===== src/rtl/adder_pkg.sv =====
// Shared FSM encoding and counter-width helper for the serial chunk adder.
package adder_pkg;

  typedef enum logic [1:0] {
    IDLE = 2'd0,
    RUN  = 2'd1,
    DONE = 2'd2
  } state_t;

  // Counter width for n chunks; never narrower than one bit.
  function automatic int cnt_width(input int n);
    return (n > 1) ? $clog2(n) : 1;
  endfunction

endpackage


===== src/rtl/chunk_ripple_adder.sv =====
// CHUNK-bit ripple adder built from full-adder cells; combinational, no flow control.
// c_msb is the carry into the top bit, needed for signed overflow.
module chunk_ripple_adder #(
  parameter int CHUNK = 1
) (
  input  logic [CHUNK-1:0] a,
  input  logic [CHUNK-1:0] b,
  input  logic             c_in,
  output logic [CHUNK-1:0] sum,
  output logic             c_out,
  output logic             c_msb
);

  logic [CHUNK:0] c;

  assign c[0] = c_in;

  for (genvar i = 0; i < CHUNK; i++) begin : g_bit
    one_bit_adder u_fa (
      .a    (a[i]),
      .b    (b[i]),
      .c_in (c[i]),
      .sum  (sum[i]),
      .c_out(c[i+1])
    );
  end

  assign c_out = c[CHUNK];
  assign c_msb = c[CHUNK-1];

endmodule


===== src/rtl/one_bit_adder.sv =====
// Full adder cell: combinational, zero latency, no flow control.
module one_bit_adder (
  input  logic a,
  input  logic b,
  input  logic c_in,
  output logic sum,
  output logic c_out
);

  assign sum   = a ^ b ^ c_in;
  assign c_out = (a & b) | (c_in & (a ^ b));

endmodule


===== src/rtl/serial_chunk_adder.sv =====
// Multi-cycle WIDTH-bit adder, CHUNK bits per cycle; done follows accepted start by WIDTH/CHUNK cycles.
// start is ignored while busy; SERIAL_ADDER_SUBTRACT_EN adds a sub input for a - b.
module serial_chunk_adder
  import adder_pkg::*;
#(
  parameter int WIDTH = 8,
  parameter int CHUNK = 1
) (
  input  logic             clk,
  input  logic             rst,
  input  logic             start,
  input  logic [WIDTH-1:0] a,
  input  logic [WIDTH-1:0] b,
  input  logic             c_in,
`ifdef SERIAL_ADDER_SUBTRACT_EN
  input  logic             sub,
`endif
  output logic             busy,
  output logic             done,
  output logic [WIDTH-1:0] sum,
  output logic             c_out,
  output logic             overflow
);

  localparam int NCHUNK = WIDTH / CHUNK;
  localparam int CW     = cnt_width(NCHUNK);
  localparam logic [CW-1:0] LAST = CW'(NCHUNK - 1);

  if (WIDTH < 1 || CHUNK < 1 || (WIDTH % CHUNK) != 0) begin : g_bad_param
    $error("serial_chunk_adder: CHUNK must divide WIDTH exactly");
  end

  state_t           state, state_nxt;
  logic             accept;
  logic [WIDTH-1:0] a_q, b_q, sum_nxt;
  logic [CW-1:0]    cnt;
  logic             carry;
  logic [CHUNK-1:0] chunk_sum;
  logic             chunk_co, chunk_cmsb;
  logic             last;

  assign last = (cnt == LAST);

  always_ff @(posedge clk) begin
    if (rst) state <= IDLE;
    else     state <= state_nxt;
  end

  always_comb begin
    state_nxt = state;
    accept    = 1'b0;
    case (state)
      IDLE: if (start) begin
        accept    = 1'b1;
        state_nxt = RUN;
      end
      RUN: if (last) state_nxt = DONE;
      DONE: begin
        accept    = start;
        state_nxt = start ? RUN : IDLE;
      end
      default: state_nxt = IDLE;
    endcase
  end

  assign busy = (state == RUN);
  assign done = (state == DONE);

  // Operands shift right each cycle so the active chunk is always in the low bits.
  chunk_ripple_adder #(.CHUNK(CHUNK)) u_chunk (
    .a    (a_q[CHUNK-1:0]),
    .b    (b_q[CHUNK-1:0]),
    .c_in (carry),
    .sum  (chunk_sum),
    .c_out(chunk_co),
    .c_msb(chunk_cmsb)
  );

  // Result fills from the top; after NCHUNK shifts chunk 0 lands in the low bits.
  if (CHUNK == WIDTH) begin : g_sum_full
    assign sum_nxt = chunk_sum;
  end else begin : g_sum_shift
    assign sum_nxt = {chunk_sum, sum[WIDTH-1:CHUNK]};
  end

  always_ff @(posedge clk) begin
    if (rst) begin
      a_q      <= '0;
      b_q      <= '0;
      carry    <= 1'b0;
      cnt      <= '0;
      sum      <= '0;
      c_out    <= 1'b0;
      overflow <= 1'b0;
    end else if (accept) begin
      a_q      <= a;
      cnt      <= '0;
      sum      <= '0;
      c_out    <= 1'b0;
      overflow <= 1'b0;
`ifdef SERIAL_ADDER_SUBTRACT_EN
      b_q      <= sub ? ~b : b;
      carry    <= sub ? 1'b1 : c_in;
`else
      b_q      <= b;
      carry    <= c_in;
`endif
    end else if (state == RUN) begin
      a_q   <= a_q >> CHUNK;
      b_q   <= b_q >> CHUNK;
      carry <= chunk_co;
      cnt   <= cnt + CW'(1);
      sum   <= sum_nxt;
      if (last) begin
        c_out    <= chunk_co;
        overflow <= chunk_co ^ chunk_cmsb;
      end
    end
  end

endmodule


===== config.mk =====
export PLATFORM = ihp-sg13g2
export DESIGN_NAME = serial_chunk_adder
export DESIGN_NICKNAME = d
export VERILOG_FILES = /design/src/rtl/adder_pkg.sv /design/src/rtl/chunk_ripple_adder.sv /design/src/rtl/one_bit_adder.sv /design/src/rtl/serial_chunk_adder.sv
export SDC_FILE = /design/constraint.sdc
export NUM_CORES = 1
export LEC_CHECK = 0
export BUFFER_PORTS_ARGS = -buffer_cell sg13g2_buf_2
export CORE_MARGIN = 20
export CORE_UTILIZATION = 50
export CTS_BUF_LIST = sg13g2_buf_4
export DETAILED_ROUTE_END_ITERATION = 16
export PLACE_DENSITY = 0.75
export SKIP_LAST_GASP = 1
export SLEW_MARGIN = 10
export SYNTH_ARGS = -nofsm -noshare
export SYNTH_HDL_FRONTEND = slang
export SYNTH_SLANG_ARGS = --single-unit
export TNS_END_PERCENT = 10

===== constraint.sdc =====
create_clock -name clk -period 1 [get_ports clk]
set_input_delay 0.1 -clock clk [delete_from_list [all_inputs] [get_ports clk]]
set_output_delay 0.1 -clock clk [all_outputs]
set_load 0.03 [all_outputs]

===== ihp-sg13g2_excerpts/config.mk =====
# Excerpt of ihp-sg13g2/config.mk
# The design's config.mk overrides what is set with ?=.
export DONT_USE_CELLS += \
sg13g2_lgcp_1 \
sg13g2_sighold \
sg13g2_slgcp_1 \
sg13g2_dfrbp_2
export IO_PLACER_V ?= Metal2
export IO_PLACER_H ?= Metal3
export CORE_MARGIN ?= 17.5
export PLACE_DENSITY ?= 0.65
export MIN_ROUTING_LAYER    ?= Metal2
export MAX_ROUTING_LAYER    ?= Metal5

===== ihp-sg13g2_excerpts/tech.lef =====
# Excerpt of ihp-sg13g2/lef/sg13g2_tech.lef
LAYER Metal2
  TYPE ROUTING ;
  DIRECTION VERTICAL ;
  PITCH 0.48 ;
  WIDTH 0.20 ;
END Metal2
LAYER Metal3
  TYPE ROUTING ;
  DIRECTION HORIZONTAL ;
  PITCH 0.42 ;
  WIDTH 0.20 ;
END Metal3
LAYER Metal4
  TYPE ROUTING ;
  DIRECTION VERTICAL ;
  PITCH 0.48 ;
  WIDTH 0.20 ;
END Metal4
LAYER Metal5
  TYPE ROUTING ;
  DIRECTION HORIZONTAL ;
  PITCH 0.42 ;
  WIDTH 0.20 ;
END Metal5
# Excerpt of ihp-sg13g2/lef/sg13g2_stdcell.lef
SITE CoreSite
  CLASS CORE ;
  SIZE 0.48 BY 3.78 ;
END CoreSite

===== ihp-sg13g2_excerpts/setRC.tcl =====
# Excerpt of ihp-sg13g2/setRC.tcl
# kohm/um and pF/um, for estimates until the routed wires are extracted.
set_layer_rc -layer Metal2 -resistance 2.53519E-03 -capacitance 1.69121E-04
set_layer_rc -layer Metal3 -resistance 1.54329E-03 -capacitance 1.82832E-04
set_layer_rc -layer Metal4 -resistance 6.31424E-04 -capacitance 1.66454E-04
set_layer_rc -layer Metal5 -resistance 6.84051E-04 -capacitance 8.57431E-05
set_wire_rc -signal -resistance 2.07259E-03 -capacitance 1.73072E-04
set_wire_rc -clock -resistance 2.48603E-03 -capacitance 1.44812E-04

===== ihp-sg13g2_excerpts/cells.lib =====
/* An excerpt, not the whole library; the values are those that the flow read. Cells: for some kinds
   of gate, the type with the most instances after synthesis (run 1). It also covers part of the
   worst setup path after synthesis (run 1). Some of that path's arcs have their delay table, in
   full. Other cells, attributes and tables are omitted. */
/* ihp-sg13g2/lib/sg13g2_stdcell_typ_1p20V_25C.lib */
library (sg13g2_stdcell_typ_1p20V_25C) {
  delay_model : table_lookup;
  capacitive_load_unit (1,pf);
  leakage_power_unit : "1pW";
  time_unit : "1ns";
  voltage_unit : "1V";
  input_threshold_pct_fall : 50;
  input_threshold_pct_rise : 50;
  nom_temperature : 25;
  nom_voltage : 1.2;
  output_threshold_pct_fall : 50;
  output_threshold_pct_rise : 50;
  slew_lower_threshold_pct_fall : 20;
  slew_lower_threshold_pct_rise : 20;
  slew_upper_threshold_pct_fall : 80;
  slew_upper_threshold_pct_rise : 80;
  operating_conditions (sg13g2_stdcell_typ_1p20V_25C) {
    process : 1;
    temperature : 25;
    voltage : 1.2;
  }
  lu_table_template (TIMING_DELAY_7x7ds1) {
    variable_1 : input_net_transition;
    variable_2 : total_output_net_capacitance;
  }
  cell (sg13g2_a21oi_1) {
    area : 9.072;
    cell_leakage_power : 114.477;
    pin (Y) {
      direction : "output";
      function : "!((A1*A2)+B1)";
      timing () {
        related_pin : "A2";
        timing_sense : negative_unate;
        timing_type : combinational;
        cell_rise (TIMING_DELAY_7x7ds1) {
          index_1 ("0.0186, 0.0966, 0.174, 0.3294, 0.6408, 1.263, 2.5074");
          index_2 ("0.001, 0.0234, 0.039, 0.0648, 0.108, 0.18, 0.3");
          values ( \
            "0.0549455, 0.186451, 0.276798, 0.42621, 0.675843, 1.09195, 1.7847", \
            "0.0831245, 0.219637, 0.310125, 0.459486, 0.709508, 1.12567, 1.81979", \
            "0.100136, 0.247476, 0.338835, 0.488364, 0.738427, 1.15533, 1.84734", \
            "0.12236, 0.296557, 0.393826, 0.546295, 0.796906, 1.21322, 1.90683", \
            "0.149599, 0.375366, 0.487611, 0.654506, 0.914106, 1.33362, 2.02739", \
            "0.180584, 0.486707, 0.627909, 0.826543, 1.11728, 1.56075, 2.26428", \
            "0.221985, 0.635455, 0.826465, 1.08257, 1.43728, 1.94731, 2.70578" \
          );
        }
      }
    }
    pin (A1) {
      direction : "input";
      capacitance : 0.00301392;
      rise_capacitance : 0.00298592;
      fall_capacitance : 0.00304192;
    }
    pin (A2) {
      direction : "input";
      capacitance : 0.00304949;
      rise_capacitance : 0.00309582;
      fall_capacitance : 0.00300316;
    }
    pin (B1) {
      direction : "input";
      capacitance : 0.00287829;
      rise_capacitance : 0.0029488;
      fall_capacitance : 0.00280779;
    }
  }
  cell (sg13g2_buf_8) {
    area : 23.5872;
    pin (X) {
      direction : "output";
      function : "A";
      timing () {
        related_pin : "A";
        timing_sense : positive_unate;
        timing_type : combinational;
        cell_rise (TIMING_DELAY_7x7ds1) {
          index_1 ("0.0186, 0.0966, 0.174, 0.3294, 0.6408, 1.263, 2.5074");
          index_2 ("0.001, 0.1872, 0.312, 0.5184, 0.864, 1.44, 2.4");
          values ( \
            "0.0558704, 0.128711, 0.172578, 0.244419, 0.365035, 0.565099, 0.898737", \
            "0.0936785, 0.167695, 0.211413, 0.283443, 0.403843, 0.604508, 0.938082", \
            "0.118276, 0.194256, 0.23788, 0.309986, 0.430223, 0.630608, 0.964049", \
            "0.153844, 0.234287, 0.277558, 0.348997, 0.468887, 0.668695, 1.00243", \
            "0.202884, 0.292883, 0.335451, 0.406911, 0.526009, 0.725633, 1.05896", \
            "0.269509, 0.377137, 0.419155, 0.489546, 0.608051, 0.806617, 1.13888", \
            "0.359444, 0.487487, 0.536873, 0.606497, 0.725066, 0.923544, 1.25452" \
          );
        }
      }
    }
    pin (A) {
      direction : "input";
      capacitance : 0.00856578;
      rise_capacitance : 0.00870885;
      fall_capacitance : 0.00842272;
    }
  }
  cell (sg13g2_dfrbpq_1) {
    area : 48.9888;
    cell_leakage_power : 510.516;
    pin (Q) {
      direction : "output";
      function : "IQ";
    }
    pin (CLK) {
      direction : "input";
      capacitance : 0.00276968;
      rise_capacitance : 0.00296935;
      fall_capacitance : 0.00253673;
    }
    pin (D) {
      direction : "input";
      capacitance : 0.00141962;
      rise_capacitance : 0.00140953;
      fall_capacitance : 0.00142972;
    }
    pin (RESET_B) {
      direction : "input";
      capacitance : 0.00508666;
      rise_capacitance : 0.00509659;
      fall_capacitance : 0.00507838;
    }
    ff (IQ,IQN) {
      clear : "RESET_B'";
      clocked_on : "CLK";
      next_state : "D";
    }
  }
  cell (sg13g2_nand2_1) {
    area : 7.2576;
    cell_leakage_power : 81.2456;
    pin (Y) {
      direction : "output";
      function : "!(A*B)";
    }
    pin (A) {
      direction : "input";
      capacitance : 0.00288593;
      rise_capacitance : 0.00292764;
      fall_capacitance : 0.00284422;
    }
    pin (B) {
      direction : "input";
      capacitance : 0.00297812;
      rise_capacitance : 0.00309603;
      fall_capacitance : 0.0028602;
    }
  }
  cell (sg13g2_nor2_1) {
    area : 7.2576;
    cell_leakage_power : 82.9235;
    pin (Y) {
      direction : "output";
      function : "!(A+B)";
    }
    pin (A) {
      direction : "input";
      capacitance : 0.00304068;
      rise_capacitance : 0.00301218;
      fall_capacitance : 0.00306918;
    }
    pin (B) {
      direction : "input";
      capacitance : 0.00291906;
      rise_capacitance : 0.00299277;
      fall_capacitance : 0.00284534;
    }
  }
}

Cells and area after synthesis (run 1), for the excerpt's cell types:

Instances and area
* dfrbpq_1: number 32, area of all instances 1567.6 um^2
* nand2_1: number 25, area of all instances 181.4 um^2
* a21oi_1: number 20, area of all instances 181.4 um^2
* nor2_1: number 10, area of all instances 72.6 um^2
* buf_8: number 2, area of all instances 47.2 um^2
* other types (20): number 60, area of all instances 659.8 um^2
* all cells: number 149, area of all instances 2710.1 um^2

Slew, load and delay along the worst setup path after synthesis (run 1):

No wires, ideal clock.

* path type: flip-flop to flip-flop
* launch clock arrival: 0.0000 ns

Arc by arc
* dfrbpq_1: timing arc CLK->Q, transitions rise->fall, slew at the input 0.0000 ns, fanout 2, output load 0.0044 pF, arc delay 0.1536 ns, arrival at the output 0.1536 ns
* nand2b_2: timing arc A_N->Y, transitions fall->fall, slew at the input 0.0242 ns, fanout 4, output load 0.0142 pF, arc delay 0.1169 ns, arrival at the output 0.2705 ns
* inv_2: timing arc A->Y, transitions fall->rise, slew at the input 0.0621 ns, fanout 2, output load 0.0145 pF, arc delay 0.0506 ns, arrival at the output 0.3211 ns
* buf_8: timing arc A->X, transitions rise->rise, slew at the input 0.0440 ns, fanout 10, output load 0.0304 pF, arc delay 0.0797 ns, arrival at the output 0.4008 ns
* buf_2: timing arc A->X, transitions rise->rise, slew at the input 0.0297 ns, fanout 10, output load 0.0574 pF, arc delay 0.1466 ns, arrival at the output 0.5474 ns
* nand2_1: timing arc A->Y, transitions rise->fall, slew at the input 0.1256 ns, fanout 1, output load 0.0030 pF, arc delay 0.0686 ns, arrival at the output 0.6160 ns
* a21oi_1: timing arc A2->Y, transitions fall->rise, slew at the input 0.0492 ns, fanout 1, output load 0.0014 pF, arc delay 0.0684 ns, arrival at the output 0.6844 ns

* data arrival time: 0.6844 ns
* data required time: 0.8714 ns
* path slack: 0.1870 ns

==> results of run 1 <==
## logic make-up (layout without fill, tap and decap cells)
logic type | Yosys count | in the layout
AO/OA/AOI/OAI | 45 | 45
AND/OR/NAND/NOR | 55 | 55
flip-flops | 32 | 32
XOR/XNOR | 5 | 5
other | 1 | 32
buffers and inverters | 11 | 54
## what timing repair did
item	in CTS	in global routing
gates cloned	0	0
hold buffers	0	0
endpoints found under the setup margin	2	17
pin swaps	0	0
setup buffers	0	1
gates resized for setup	2	4
## flip-flops by register name, indices dropped and copies added (netlist names)
name and count:
overflow 1, carry 1, b_q 8, state 2, cnt 3, a_q 8, sum 8, c_out 1
## layout by cell type (no fill, tap or decap), drive strengths merged
master / Yosys / routed
dfrbpq: 32 / 32
a21oi: 26 / 26
nand3b: 1 / 1
tiehi: 1 / 32
nor3: 3 / 3
nor2b: 2 / 2
o21ai: 2 / 2
xnor2: 3 / 3
a22oi: 17 / 17
nand2b: 2 / 2
inv: 1 / 1
or2: 1 / 1
xor2: 2 / 2
nor2: 11 / 11
nand3: 2 / 2
buf: 10 / 53
nand2: 33 / 33
## layout make-up
class	instances	area [sq um]	share of cell area
sequential	32	1570	0.468
tie	32	232	0.0694
inverter	1	7.26	0.00217
clock buffer	9	131	0.0390
timing repair buffer	44	401	0.120
multi-input combinational	105	1010	0.301
## power by group through the flow
stage	Sequential, W	Clock (W)	Combinational (W)
after floorplan	0.00184	0	0.000148
after global placement	0.00184	0	0.000188
after detailed placement	0.00184	0	0.000193
after CTS	0.00182	0.000626	0.000196
after global routing	0.00183	0.000674	0.000229
final	0.00182	0.000605	0.000204
## layer usage
metal	up-vias	wire, um
Metal5	-	0
Metal4	0	65
Metal3	22	2100
Metal2	516	2590
Metal1	653	-
## per-stage QoR
stage | total power, W | TNS [ns] | worst slack, ns | util | cells
6_report | 0.00263 | 0 | 0.0305 | 0.670 | 223
5_1_grt | 0.00273 | -0.0413 | -0.0291 | 0.670 | 223
4_1_cts | 0.00264 | -0.00432 | -0.00432 | 0.665 | 222
3_5_place_dp | 0.00203 | 0 | 0.0120 | 0.638 | 213
3_3_place_gp | 0.00203 | 0 | 0.0679 | 0.638 | 213
2_1_floorplan | 0.00198 | 0 | 0.187 | - | 180
## worst register-to-register path, stage by stage, from the launching register on
cell      delay (ns)
dfrbpq_1        0.22
nand2b_2        0.10
inv_2           0.08
buf_4           0.13
buf_4           0.12
a22oi_1         0.09
a21oi_2         0.08
## worst max-delay path by stage
stage | start | cells after the start | to
after global placement | state[0] | 6 | b_q[5]
after CTS | state[0] | 4 | busy
after floorplan | state[1] | 6 | carry
after global routing | state[0] | 4 | busy
after detailed placement | state[1] | 6 | b_q[7]
final | state[0] | 4 | busy
==> run_results.csv, run 1 <==
group,metric,value,unit
timing,tightestPinTransition,0.210,ns
routing,drt-vias-per-instance,5.34,
yosys,synth_compound_area_frac,0.174,
final_layout,area_growth_syn_to_layout,23.5,%
yosys,synth_commonest_cells,"dfrbpq_1, nand2_1, a21oi_1, a22oi_1, nor2_1",
timing,clock.fmax,1.03,GHz
routing,ant_nets,0,
floorplan,start_util,0.542,
worst_setup_path,critPathBufInv,3,
clock_network,root_buffer,"buf_4",
job,cap_violations,0,
worst_setup_path,arrival,0.87,ns
worst_setup_path,cp_max_fo,8,
power_and_ir_drop,seqPwrFrac,0.693,
yosys,synthSimpleGateAreaFrac,0.171,
placement,place_area,3190,sq um
routing,dr.pass1.iters,4,
routing,wl,4760,um
yosys,muxShareOfSynthArea,0,
worst_setup_path,cp-start-kind,"register",
worst_hold_path,hp-start,"rst",
timing,fin_skew,0.00427,ns
clock_network,worstSkewPairLatency,0.22,ns
power_and_ir_drop,power_density,786,nW/um^2
global_route,grtUsagemetal4,0,
placement,dp_hpwl,3780,um
floorplan,die_y,114,um
timing,final-hold-violation-count,0,
worst_setup_path,critPathMaxStageDelay,0.22,ns
clock_network,numClockSinks,32,
timing,setup_viol,0,
yosys,syn_inst,149,
floorplan,ios,32,
floorplan,die-area,12900,sq um
worst_hold_path,hold_depth,2,
yosys,synth.avg_cell_area,18.2,sq um
global_route,grt_util_metal2,0.142,
global_route,grt_use_metal3,0.0887,
final_layout,n_antenna_cell,0,
yosys,synth-seq-cells,32,
worst_setup_path,cp.required,0.90,ns
global_route,grt-ovfl-total,0,
yosys,synthFlopType,"dfrbpq_1",
worst_setup_path,rr_endpoint,"a_q[3]",
floorplan,rows,18,
worst_setup_path,path_class,"register to output port",
clock_network,cts_buffers,9,
routing,wire_per_inst,21.3,um
timing,slew_viol_final,0,
routing,first_iter_violations,37,
worst_setup_path,r2r_start,"state[0]",
worst_setup_path,rr_worst_depth,6,
yosys,synth_top_area_frac,0.578,
floorplan,fp.coreArea,5000,sq um
final_layout,final_cell_area,3350,sq um
yosys,synth-xor-area-share,0.0268,
power_and_ir_drop,power_frac_comb,0.078,
final_layout,finalNetCount,245,
clock_network,clk_path_buf_depth,2,
timing,fin_worst_hold_slack,0.0565,ns
worst_setup_path,cp_slowest_cell,"dfrbpq_1",
timing,drv_fanout,0,
placement,gp_congestion,0.520,
run_status,status,"completed",
global_route,grt_max_degree,9,
global_route,busiest_layer,"Metal2",
power_and_ir_drop,clock_power_share,0.230,
worst_setup_path,worst_setup_path_end_kind,"output port",
yosys,synth_comb_area_leader,"compound AO/OA/AOI/OAI gates",
yosys,synth_top_area_cell,"dfrbpq_1",
clock_network,cts_tree,"done",
floorplan,tap_cells,0,
global_route,grt_usage,0.0560,
global_route,grt_pass1_wl,7680,um
power_and_ir_drop,switching_power,0.000426,W
routing,vias,1191,
final_layout,fill_cells,240,
timing,rsz0062_at_grt,"true",
worst_hold_path,hold_path_class,"input port to register",
timing,relSlewSlack,0.916,
final_layout,drive_gt1_frac,0.283,
clock_network,htree_levels,3,
worst_setup_path,reg2reg_slack,0.05,ns
yosys,synth_area,2710,sq um
worst_setup_path,cp_top_family,"buffers and inverters",
yosys,synth_most_common_cell,"dfrbpq_1",
clock_network,clk_pin_slew,0.04,ns
yosys,yosysWarnings,1,
global_route,antenna_found_initial,0,
power_and_ir_drop,p_sw_frac,0.162,
routing,drc,0,
power_and_ir_drop,p_leak,121,nW
worst_setup_path,path_cells,"nand2b_2 -> inv_2 -> buf_4 -> buf_2",
floorplan,fp.dieW,114,um
global_route,grt_pass1_vias,1250,
placement,io_buffers,31,
power_and_ir_drop,p_int,0.00221,W
timing,fin_crit,0.970,ns
yosys,synthTopCellsByArea,"dfrbpq_1, a22oi_1, a21oi_1, nand2_1, a21oi_2",
yosys,synth.distinct_cells,25,
worst_hold_path,min_to,"a_q[0]",
timing,period_share,0.970,
power_and_ir_drop,ir_drop,0.00512,V
yosys,ys_seq_area_frac,0.578,
(Power assumes the default switching activity.)
==> run 2: changes to the inputs <==
Settings changed: ABC_AREA set to 1, CORE_MARGIN 20 to not set, PLACE_DENSITY 0.75 to 0.74, TNS_END_PERCENT 10 to 20.
==> run 2 against run 1 <==
  * Via count rose by 15%
  * Worst hold slack got worse by 0.0017 ns
  * Clock skew fell by 0.00056 ns
  * Combinational power rose by 51%
  * Register-to-register slack improved by 0.02 ns
  * Critical path depth rose by 1
  * Global-route usage rose by 0.19 points
  * Clock power barely moved
  * Non-clock buffer count rose by 3
  * Count of clock-buffer cells in the layout did not move
  * Largest cell class unchanged
==> run_results.csv, run 2 <==
group,metric,value,unit
final_layout,post-route-util,0.633,
yosys,syn_inst,202,
global_route,antenna_found_initial,0,
yosys,synth-seq-cells,32,
timing,clock.fmax,1.06,GHz
routing,drt-vias-per-instance,4.87,
yosys,synth.distinct_cells,22,
power_and_ir_drop,switching_power,0.000484,W
yosys,yosysWarnings,1,
timing,rsz0062_at_grt,"true",
power_and_ir_drop,power_frac_comb,0.112,
placement,io_buffers,31,
final_layout,n_antenna_cell,0,
timing,fin_skew,0.00370,ns
yosys,synthTopCellsByArea,"dfrbpq_1, nor2_1, nor2_2, o21ai_1, nand2_1",
final_layout,seq_area,1570,sq um
final_layout,drive_gt1_frac,0.260,
yosys,ys_seq_area_frac,0.520,
yosys,synth_top_area_frac,0.520,
final_layout,fill_cells,339,
power_and_ir_drop,seqPwrFrac,0.669,
clock_network,cts_hold_buf,0,
floorplan,fp.dieW,113,um
clock_network,cts_buffers,9,
floorplan,die-area,12700,sq um
timing,drv_fanout,0,
power_and_ir_drop,fin_total_pwr,0.00275,W
timing,setup_viol,0,
global_route,grt_usage,0.0579,
timing,tightestPinTransition,0.162,ns
floorplan,rows,20,
global_route,grt_max_degree,9,
worst_setup_path,cp.required,0.90,ns
power_and_ir_drop,p_int,0.00227,W
job,cap_violations,0,
power_and_ir_drop,p_leak,145,nW
routing,wire_per_inst,17.7,um
placement,gp_congestion,0.474,
timing,slew_viol_final,0,
power_and_ir_drop,power_density,744,nW/um^2
routing,wl,4980,um
routing,vias,1369,
yosys,synth_area,3020,sq um
global_route,grt-ovfl-total,0,
final_layout,finalNetCount,303,
final_layout,final_common_cell,"nor2_1",
yosys,synth_commonest_cells,"nor2_1, dfrbpq_1, nand2_1, inv_1, o21ai_1",
global_route,grt_pass1_vias,1340,
final_layout,top_regs,"a_q (8), b_q (8), sum (8)",
worst_setup_path,arrival,0.84,ns
worst_hold_path,hold_path_class,"input port to register",
timing,finalSetupTns,0,ns
floorplan,fp.coreArea,5840,sq um
clock_network,root_buffer,"buf_4",
clock_network,cts_tree,"done",
final_layout,final_cell_area,3700,sq um
final_layout,area_growth_syn_to_layout,22.5,%
routing,dr.pass1.iters,4,
clock_network,clk_pin_slew,0.04,ns
clock_network,numClockSinks,32,
power_and_ir_drop,clock_power_share,0.219,
yosys,synth_most_common_cell,"nor2_1",
worst_setup_path,cp_max_fo,8,
timing,final-hold-violation-count,0,
global_route,grt_pass1_wl,7900,um
clock_network,clk_path_buf_depth,2,
clock_network,htree_levels,3,
floorplan,tap_cells,0,
timing,relSlewSlack,0.935,
worst_setup_path,cp-start-kind,"register",
worst_setup_path,path_class,"register to output port",
worst_hold_path,hold_depth,2,
yosys,synthFlopType,"dfrbpq_1",
placement,place_area,3530,sq um
power_and_ir_drop,ir_drop,0.00603,V
run_status,status,"completed",
worst_setup_path,rr_worst_depth,6,
power_and_ir_drop,p_sw_frac,0.176,
placement,dp_hpwl,3990,um
routing,drc,0,
yosys,synth_top_area_cell,"dfrbpq_1",
clock_network,worstSkewPairLatency,0.22,ns
final_layout,multiInputGateArea,1170,sq um
routing,ant_nets,0,
worst_setup_path,worst_setup_path_end_kind,"output port",
routing,first_iter_violations,48,
floorplan,start_util,0.516,
timing,period_share,0.940,
timing,fin_crit,0.940,ns
floorplan,die_y,113,um
floorplan,ios,32,
final_layout,mostFrequentLayoutCells,"nor2_1, tiehi, buf_2, dfrbpq_1, nand2_1",
yosys,synth.avg_cell_area,14.9,sq um
-- run 2: layout make-up --
type                       count  share of cell area
multi-input combinational    136               0.316
tie                           32              0.0628
sequential                    32               0.424
timing repair buffer          47               0.121
inverter                      25              0.0402
clock buffer                   9              0.0353
-- run 2: power by group through the flow --
stage               Combinational (W)  Clock [W]  Sequential (W)
floorplan                    0.000209          0         0.00187
global placement             0.000295          0         0.00186
detailed placement           0.000298          0         0.00186
CTS                          0.000305   0.000629         0.00184
global route                 0.000345   0.000685         0.00184
finish                       0.000308   0.000603         0.00184
-- run 2: routing by layer --
layer   wire, um  vias to the layer above  global-route usage
Metal5         0                        -                   0
Metal2      2750                      562               0.151
Metal4       136                        0                   0
Metal3      2100                       24              0.0881
Metal1         -                      783                   -
-- run 2: final timing paths --
kind	start	endpoint	slack (ns)
min reg2reg	sum[0]	sum[0]	0.29
min	rst	b_q[0]	0.05
max reg2reg	state[0]	a_q[6]	0.07
max	state[0]	busy	0.06
-- run 2: logic make-up (layout without fill, tap and decap cells) --
group                  count (synthesis)  after routing  synth area share
AO/OA/AOI/OAI                         35             35             0.106
XOR/XNOR                               1              1           0.00481
buffers and inverters                 33             81            0.0926
flip-flops                            32             32             0.520
other                                  1             32           0.00241
AND/OR/NAND/NOR                      100            100             0.274
-- run 2: metrics by stage --
step | instances | hold slack (ns) | setup slack (ns)
2_1_floorplan | 233 | 0.228 | 0.195
5_1_grt | 281 | 0.0391 | -0.0294
6_report | 281 | 0.0547 | 0.0601
4_1_cts | 281 | 0.0462 | 0.0187
3_3_place_gp | 271 | 0.275 | 0.0921
3_5_place_dp | 271 | 0.279 | 0.0663
-- run 2: repair_timing --
action,CTS,global route
setup buffers,1,0
setup endpoints to repair,1,22
gates resized for setup,4,3
-- run 2: critical path, cell delays in order (launching register included) --
cell and delay, ns:
dfrbpq_2 0.21, inv_1 0.06, nor2_2 0.07, buf_2 0.09
buf_4 0.11, buf_8 0.09
